**config.mk**
```make
export PLATFORM = ihp-sg13g2
export DESIGN_NAME = booth_seq_mult
export DESIGN_NICKNAME = d
export VERILOG_FILES = /design/src/rtl/booth_seq_mult.sv
export SDC_FILE = /design/constraint.sdc
export NUM_CORES = 1
export LEC_CHECK = 0
export ABC_CLOCK_PERIOD_IN_PS = 3100
export CORE_MARGIN = 20
export CORE_UTILIZATION = 66
export CTS_CLUSTER_SIZE = 7
export DETAILED_ROUTE_END_ITERATION = 16
export DONT_BUFFER_PORTS = 1
export GPL_ROUTABILITY_DRIVEN = 0
export PLACE_DENSITY = 0.95
export SLEW_MARGIN = 40
export SYNTH_ARGS = -nofsm -noshare
export SYNTH_HDL_FRONTEND = slang
export SYNTH_SLANG_ARGS = --single-unit
export TNS_END_PERCENT = 30
```
**constraint.sdc**
```tcl
create_clock -name clk -period 3.1 [get_ports clk]
set_clock_uncertainty 0.1 [all_clocks]
set_input_delay 0.155 -clock clk [delete_from_list [all_inputs] [get_ports clk]]
set_output_delay 0.155 -clock clk [all_outputs]
set_load 0.1 [all_outputs]
```
**src/rtl/booth_seq_mult.sv**
```systemverilog
// Radix-2 Booth sequential signed multiplier.
// One multiply is in flight at a time, using a start/busy/done handshake.
// An accepted Start loads the operands. Each RUN cycle then does one Booth
// add/subtract followed by an arithmetic right shift of {A,Q,Q(-1)}. After
// data_Width iterations the 2N-bit product is registered and Done pulses
// for one cycle.
// Optional feature macro: BOOTH_ZERO_SKIP_EN. When it is defined, a zero
// operand finishes in a single cycle with Product = 0.
module booth_seq_mult #(
   parameter int data_Width = 4
) (
   input  logic                      clk,
   input  logic                      rst,
   input  logic                      Start,
   input  logic [data_Width-1:0]     Multiplicand,
   input  logic [data_Width-1:0]     Multiplier,
   output logic                      Busy,
   output logic                      Done,
   output logic [2*data_Width-1:0]   Product
);

   localparam int N  = data_Width;
   localparam int CW = $clog2(N + 1);

   typedef enum logic [1:0] {
      S_IDLE = 2'd0,
      S_RUN  = 2'd1,
      S_DONE = 2'd2
   } state_t;

   state_t             r_state;
   logic [N:0]         r_a;        // one guard bit so that A - M cannot overflow
   logic [N-1:0]       r_q;
   logic [N-1:0]       r_m;
   logic               r_q_m1;
   logic [CW-1:0]      r_count;
   logic               r_busy;
   logic               r_done;
   logic [2*N-1:0]     r_product;

   logic [N:0]         w_m_ext;
   logic [N:0]         w_sum;

   assign w_m_ext = {r_m[N-1], r_m};

`ifdef BOOTH_ZERO_SKIP_EN
   logic               w_zero_op;
   assign w_zero_op = (Multiplicand == '0) || (Multiplier == '0);
`endif

   // Booth recoding step: add, subtract or pass A depending on {Q[0],Q(-1)}
   always_comb begin
      w_sum = r_a;
      case ({r_q[0], r_q_m1})
         2'b01:   w_sum = r_a + w_m_ext;
         2'b10:   w_sum = r_a - w_m_ext;
         default: w_sum = r_a;
      endcase
   end

   // Control FSM and datapath registers, with registered handshake outputs
   always_ff @(posedge clk) begin
      if (rst) begin
         r_state   <= S_IDLE;
         r_a       <= '0;
         r_q       <= '0;
         r_m       <= '0;
         r_q_m1    <= 1'b0;
         r_count   <= '0;
         r_busy    <= 1'b0;
         r_done    <= 1'b0;
         r_product <= '0;
      end else begin
         case (r_state)
            S_IDLE: begin
               r_busy <= 1'b0;
               r_done <= 1'b0;
               if (Start) begin
                  r_m     <= Multiplicand;
                  r_q     <= Multiplier;
                  r_a     <= '0;
                  r_q_m1  <= 1'b0;
                  r_count <= CW'(N);
                  r_busy  <= 1'b1;
                  r_state <= S_RUN;
`ifdef BOOTH_ZERO_SKIP_EN
                  // A zero operand gives a zero product, so skip the iterations
                  if (w_zero_op) begin
                     r_product <= '0;
                     r_done    <= 1'b1;
                     r_state   <= S_DONE;
                  end
`endif
               end
            end
            S_RUN: begin
               // arithmetic right shift of {sum, Q, Q(-1)}, replicating the sign of A
               r_a     <= {w_sum[N], w_sum[N:1]};
               r_q     <= {w_sum[0], r_q[N-1:1]};
               r_q_m1  <= r_q[0];
               r_count <= r_count - 1'b1;
               if (r_count == CW'(1)) begin
                  // low 2N bits of the post-shift {A,Q}
                  r_product <= {w_sum, r_q[N-1:1]};
                  r_done    <= 1'b1;
                  r_state   <= S_DONE;
               end
            end
            S_DONE: begin
               r_done  <= 1'b0;
               r_busy  <= 1'b0;
               r_state <= S_IDLE;
            end
            default: begin
               r_state <= S_IDLE;
               r_busy  <= 1'b0;
               r_done  <= 1'b0;
            end
         endcase
      end
   end

   assign Busy    = r_busy;
   assign Done    = r_done;
   assign Product = r_product;

endmodule
```
==> out/metrics.yaml, run 1 <==
syn_to_final_growth_pct: 10.3
viasPerCell: 5.91
syn_area_mm2: 0.00284
wire_per_inst_um: 20.4
cts_buffer_depth: 2
clockRootBuffer: "buf_2"
cts_tree: "done"
floorplan.initialDensity_pct: 71.9
vias: 1336
status: "finished, final reports clean"
startpoint: "r_q[0]"
diodes: 0
p_leak_uw: 0.0703
grt-ovfl-total: 0
firstDrtPassIters: 4
reg2reg_from: "r_q[0]"
fp.coreArea_mm2: 0.00395
yosys_warnings: 1
multi_input_area_mm2: 0.00132
setup_slack_ns: 1.54
rsz0062_at_grt: "false"
max_cap_viol_count: 0
dpl.hpwl_um: 3650
clkLatencyLatePin_ns: 0.21
max_stage_delay_ns: 0.24
n_tap_cell: 0
grt_max_degree: 14
first_iter_violations: 120
place_area_mm2: 0.00299
wl_metal2_um: 2370
cts-buffers-inserted: 5
end_kind: "flip-flop"
grt_pass1_wl_um: 7570
cp.arrival_ns: 1.53
final-seq-area_mm2: 0.00137
dp_slack_ns: 1.60
dr_wl_metal4_um: 267
wl_metal3_um: 1970
tns_ns: 0
synthTopCellsByArea: "dfrbpq_1, a21oi_1, nand2_1, nor2_1, o21ai_1"
p_per_area_mw_per_mm2: 228
row_count: 16
fin_crit_sh_pct: 50.2
crit_path_max_fanout: 6
h-tree-depth: 2
die_h_um: 106
post_cts_resized: 0
finalSetupViolCount: 0
drt-total-wl_um: 4610
nets: 239
ant_nets: 0
drive_above_1_share_pct: 4.42
clock-sinks: 28
vdd_drop_max_mv: 1.95
netlist_instances: 191
crit_required_ns: 3.07
drc_errors: 0
critPathSlowestCell: "dfrbpq_1"
fmax_mhz: 642
ys_seq_area_share_pct: 48.3
crit_path_frequent_cell: "xnor2_1"
drv_fanout: 0
grt_util_all_layers_pct: 6.26
cp_cell_sequence: "nor2b_2 > nor2_2 > xnor2_1 > nand3_1 > a21oi_2 > mux2_1 > xnor2_1 > o21ai_1"
synth.most_common_cell: "dfrbpq_1"
fill_cells: 144
period_needed_ns: 1.56
synth_top_area_share_pct: 48.3
yosys.cell_types.count: 27
rr_endpoint: "r_a[2]"
rrSetupSlack_ns: 1.54
worst_pin_slew_ns: 0.446
synth_flop_cell: "dfrbpq_1"
antenna_found_initial: 0
clkSlewWorstSetupHoldPaths_ns: 0.08
path_class: "flip-flop to flip-flop"
die_w_um: 106
synth_area_per_cell_um2: 14.9
power_uw: 715
ys_seq_elements: 28
synth_common_cells: "dfrbpq_1, nand2_1, nor2_1, a21oi_1"
pin_count: 21
grt_pass1_vias: 1296
synth_top_cell_by_area: "dfrbpq_1"
dieArea_mm2: 0.0111
r2r_cells: 8
hold_viol_final: 0
cp-start-kind: "flip-flop"
fin_area_mm2: 0.00313
drv_slew: 0
slew_headroom_pct: 82.2
crit_end: "r_a[2]"
hold_path.class: "input port to flip-flop"
portBuffers: 0
==> critical path: cells and delay by family, from the launching register on <==
family	cells	cell delay [ns]
compound gates	2	0.21
mux	1	0.18
flops	1	0.24
simple gates	3	0.45
xor+xnor	2	0.24
==> logic make-up (layout without fill, tap and decap cells) <==
family	Yosys count	after routing	synth area share [%]
xor gates and xnor gates	8	8	4.09
other	1	28	0.256
muxes	4	4	2.62
DFF	28	28	48.3
AOI/OAI and AO/OA	47	47	16.2
and+or+nand+nor	83	83	23.8
buffers and inverters	20	28	4.79
==> through the flow <==
step,instances,util (%),hold slack (ns)
final,226,79.3,0.0203
after global routing,226,79.3,0.00302
after CTS,224,79.0,0.00522
after detailed placement,214,75.7,0.116
after global placement,214,75.7,0.113
after floorplan,218,-,0.160
==> report_power, final <==
part	internal [µW]	switching (µW)
combinational	38.0	52.4
clock	32.5	66.2
sequential	505	20.5
==> per-layer routing <==
layer	GRT usage [%]	part of all wire, %	up-vias
Metal5	0	0	-
Metal4	0.312	5.8	0
Metal3	9.09	43	58
Metal2	16.7	52	575
Metal1	-	-	703
==> registers in the layout, summed over array words and instances, names as in the netlist <==
register,count
Busy,1
Done,1
r_count,3
Product,8
r_q,4
r_q_m1,1
r_a,4
r_m,4
r_state,2
==> repair_timing <==
item                                    in CTS  in global routing
hold buffers                                 5                  0
endpoints found under the hold margin       13                  0
setup buffers                                0                  0
endpoints found under the setup margin       0                  0
==> how the worst min path moves through the flow <==
| stage | start | cells past startpoint | to | slack, ns |
|---|---|---|---|---|
| floorplan | Multiplicand[3] | 2 | r_m[3] | 0.16 |
| global placement | rst | 1 | r_m[1] | 0.11 |
| detailed placement | rst | 1 | r_m[1] | 0.12 |
| CTS | rst | 2 | r_state[1] | 0.005 |
| global route | rst | 2 | r_state[1] | 0.003 |
| finish | rst | 2 | r_state[1] | 0.02 |
==> cells in the final DEF, fill, tap and decap left out, types with 4 or more instances in the layout <==
cell type,n
dlygate4sd3_1,5
nor3_1,4
nand2_1,27
a22oi_1,6
nor2_1,25
tiehi,28
nand2b_1,9
xnor2_1,6
o21ai_1,14
nand3_1,7
a21oi_1,22
buf_2,5
inv_1,14
dfrbpq_1,28
buf_1,4
==> cell type report <==
cell class	count	share of cell area, %
Clock buffer	5	1.45
Tie cell	28	6.49
Multi-Input combinational cell	142	42.3
Inverter	14	2.43
Timing Repair Buffer	9	3.53
Sequential cell	28	43.8
(Power assumes the default switching activity.)
==> inputs of run 2 (changes only) <==
- ABC_CLOCK_PERIOD_IN_PS: 3100 -> 1450
- CORE_UTILIZATION: 66 -> 61
- PLACE_DENSITY: 0.95 -> 0.91
- clock period: 3.1 -> 1.45 ns (I/O delays scaled with it)
==> run 2 against run 1 <==
Compared with the run above: the run now ends with negative setup slack unresolved; total power rose by 120%; sequential power rose by 110%; die area rose by 5.1%; combinational power rose to 2.9 times the previous value; maximum frequency rose by 5.9%; cell count rose by 13%; utilization fell by 0.30 points; via count rose by 20%; worst hold slack improved by 0.0053 ns; global-route usage rose by 0.56 points; largest power group unchanged; non-clock buffer count rose by 30; sequential cell count did not move.
==> out/metrics.yaml, run 2 (synthesis results as in run 1) <==
wl_metal3_um: 2100  # +6.6%
top_layer_used: "Metal4"
drc_errors: 0  # unchanged
worst_pin_slew_ns: 0.426  # -0.0204 ns
period_needed_ns: 1.47  # -0.0871 ns
clkSlewWorstSetupHoldPaths_ns: 0.08  # about the same
finalSetupViolCount: 4  # +4
tns_ns: -0.0543  # -0.0543 ns
hold_path.class: "input port to flip-flop"
setup_slack_ns: -0.0196  # -1.56 ns
portBuffers: 0  # unchanged
cp.arrival_ns: 1.46  # -0.07 ns
drive_above_1_share_pct: 8.59  # +4.2 points
fp.coreArea_mm2: 0.00435  # +10%
first_iter_violations: 135  # +13%
dpl.hpwl_um: 4230  # +16%
p_per_area_mw_per_mm2: 463  # +100%
violations: "negative setup slack"
hold_viol_final: 0  # unchanged
antenna_found_initial: 0  # unchanged
max_cap_viol_count: 0  # unchanged
grt-ovfl-total: 0  # unchanged
crit_path_max_fanout: 5  # -1
slew_headroom_pct: 83.0  # +0.81 points
placedCellCount: 229  # +7.0%
final_cell_mix: "tiehi, buf_1, nand2_1"
cp_cell_sequence: "nor2b_2 > nor2_2 > xnor2_1 > nand3_1 > a21oi_2 > mux2_1 > xnor2_1 > a21oi_1"
dieArea_mm2: 0.0117  # +5.1%
place_area_mm2: 0.00310  # +3.6%
switching_power_uw: 337  # +140%
crit_required_ns: 1.44  # -1.63 ns
fin_area_mm2: 0.00344  # +9.7%
cts-buffers-inserted: 5  # unchanged
clockRootBuffer: "buf_2"
dr_wl_metal4_um: 643  # +140%
vias: 1608  # +20%
grt_util_all_layers_pct: 6.83  # +0.56 points
p_leak_uw: 0.0770  # +9.4%
grt_pass1_wl_um: 9020  # +19%
syn_to_final_growth_pct: 21.0
p_seq_share_pct: 69.4  # -4.1 points
pin_count: 21  # unchanged
clock-sinks: 28  # unchanged
fill_cells: 177  # +23%
cts_tree: "done"
combPwrFrac_pct: 16.4  # +3.7 points
intPower_uw: 1260  # +120%
critPathSlowestCell: "dfrbpq_2"
end_kind: "flip-flop"
diodes: 0  # unchanged
floorplan.initialDensity_pct: 65.3  # -6.6 points
max_stage_delay_ns: 0.23  # about the same
switching_share_pct: 21.2  # +1.7 points
crit_path_frequent_cell: "xnor2_1"
viasPerCell: 6.28  # +6.3%
clkPwrFrac_pct: 14.2  # +0.4 points
vdd_drop_max_mv: 3.45  # +77%
clkLatencyLatePin_ns: 0.21  # about the same
firstDrtPassIters: 4  # unchanged
largest_register_ffs: 8  # unchanged
nets: 269  # +13%
rsz0062_at_grt: "true"
die_h_um: 108  # +2.5%
n_tap_cell: 0  # unchanged
wire_per_inst_um: 23.3  # +14%
row_count: 17  # +1
wl_metal2_um: 3230  # +36%
h-tree-depth: 2  # unchanged
grt_pass1_vias: 1400  # +8.0%
drv_fanout: 0  # unchanged
ant_nets: 0  # unchanged
power_uw: 1590  # +120%
drv_slew: 0  # unchanged
die_w_um: 108  # +2.5%
drt-total-wl_um: 5980  # +30%
fmax_mhz: 680  # +5.9%
instances_no_fill: 256  # +13%
dp_slack_ns: -0.0699  # -1.67 ns
cp-start-kind: "flip-flop"
status: "finished with violations"
path_class: "flip-flop to flip-flop"
cts_buffer_depth: 2  # unchanged
grt_max_degree: 16  # +2
fin_crit_sh_pct: 101  # +51 points
## run 2: cell types whose count changed in the layout (fill, tap and decap cells not counted), sizes merged
cell	change
buf	+25
dlygate4sd3	+5
## run 2: final timing paths
kind,slack [ns],end,start,cells past startpoint
max,-0.02,Product[6],r_q[0],8
min,0.03,r_q[1],Multiplier[1],4
max reg2reg,-0.02,Product[6],r_q[0],8
min reg2reg,0.21,Busy,Busy,2
## run 2: metal layers
| metal | vias to the layer above | global-route usage, % |
|---|---|---|
| Metal5 | - | 0 |
| Metal4 | 0 | 0.283 |
| Metal3 | 108 | 8.76 |
| Metal2 | 736 | 19.8 |
| Metal1 | 764 | - |
## run 2: worst max-delay path, delay by kind of cell, from the launching register on
kind	cells	cell delay (ns)
AO/OA/AOI/OAI	2	0.22
XOR/XNOR	2	0.22
flip-flops	1	0.23
multiplexers	1	0.19
AND/OR/NAND/NOR	3	0.39
## run 2: cell type report
class / count / area [µm²] / share of cell area (%)
sequential: 28 / 1380 / 40.2
multi-input combinational: 142 / 1350 / 39.4
timing repair buffer: 39 / 376 / 10.9
tie: 28 / 203 / 5.91
inverter: 14 / 76.2 / 2.22
clock buffer: 5 / 45.4 / 1.32
## run 2: repair_timing
action / in CTS / in global routing
cloned: 0 / 0
pin swaps: 4 / 7
endpoints found under the setup margin: 4 / 7
setup buffers: 4 / 6
hold buffers: 10 / 0
resized for setup: 5 / 6
hold endpoints to repair: 22 / 0
## run 2: power by group through the flow
stage | combinational, µW | sequential [µW] | clock (µW)
6_report | 261 | 1110 | 226
5_1_grt | 283 | 1110 | 255
3_3_place_gp | 191 | 1120 | 0
3_5_place_dp | 206 | 1130 | 0
4_1_cts | 237 | 1100 | 232
2_1_floorplan | 152 | 1140 | 0
## run 2: stage by stage
step / util (%) / hold slack, ns
after floorplan: - / 0.0773
after global placement: 71.3 / 0.0320
after detailed placement: 71.3 / 0.0335
after CTS: 77.0 / 0.00552
after global routing: 79.0 / 0.00952
final: 79.0 / 0.0255
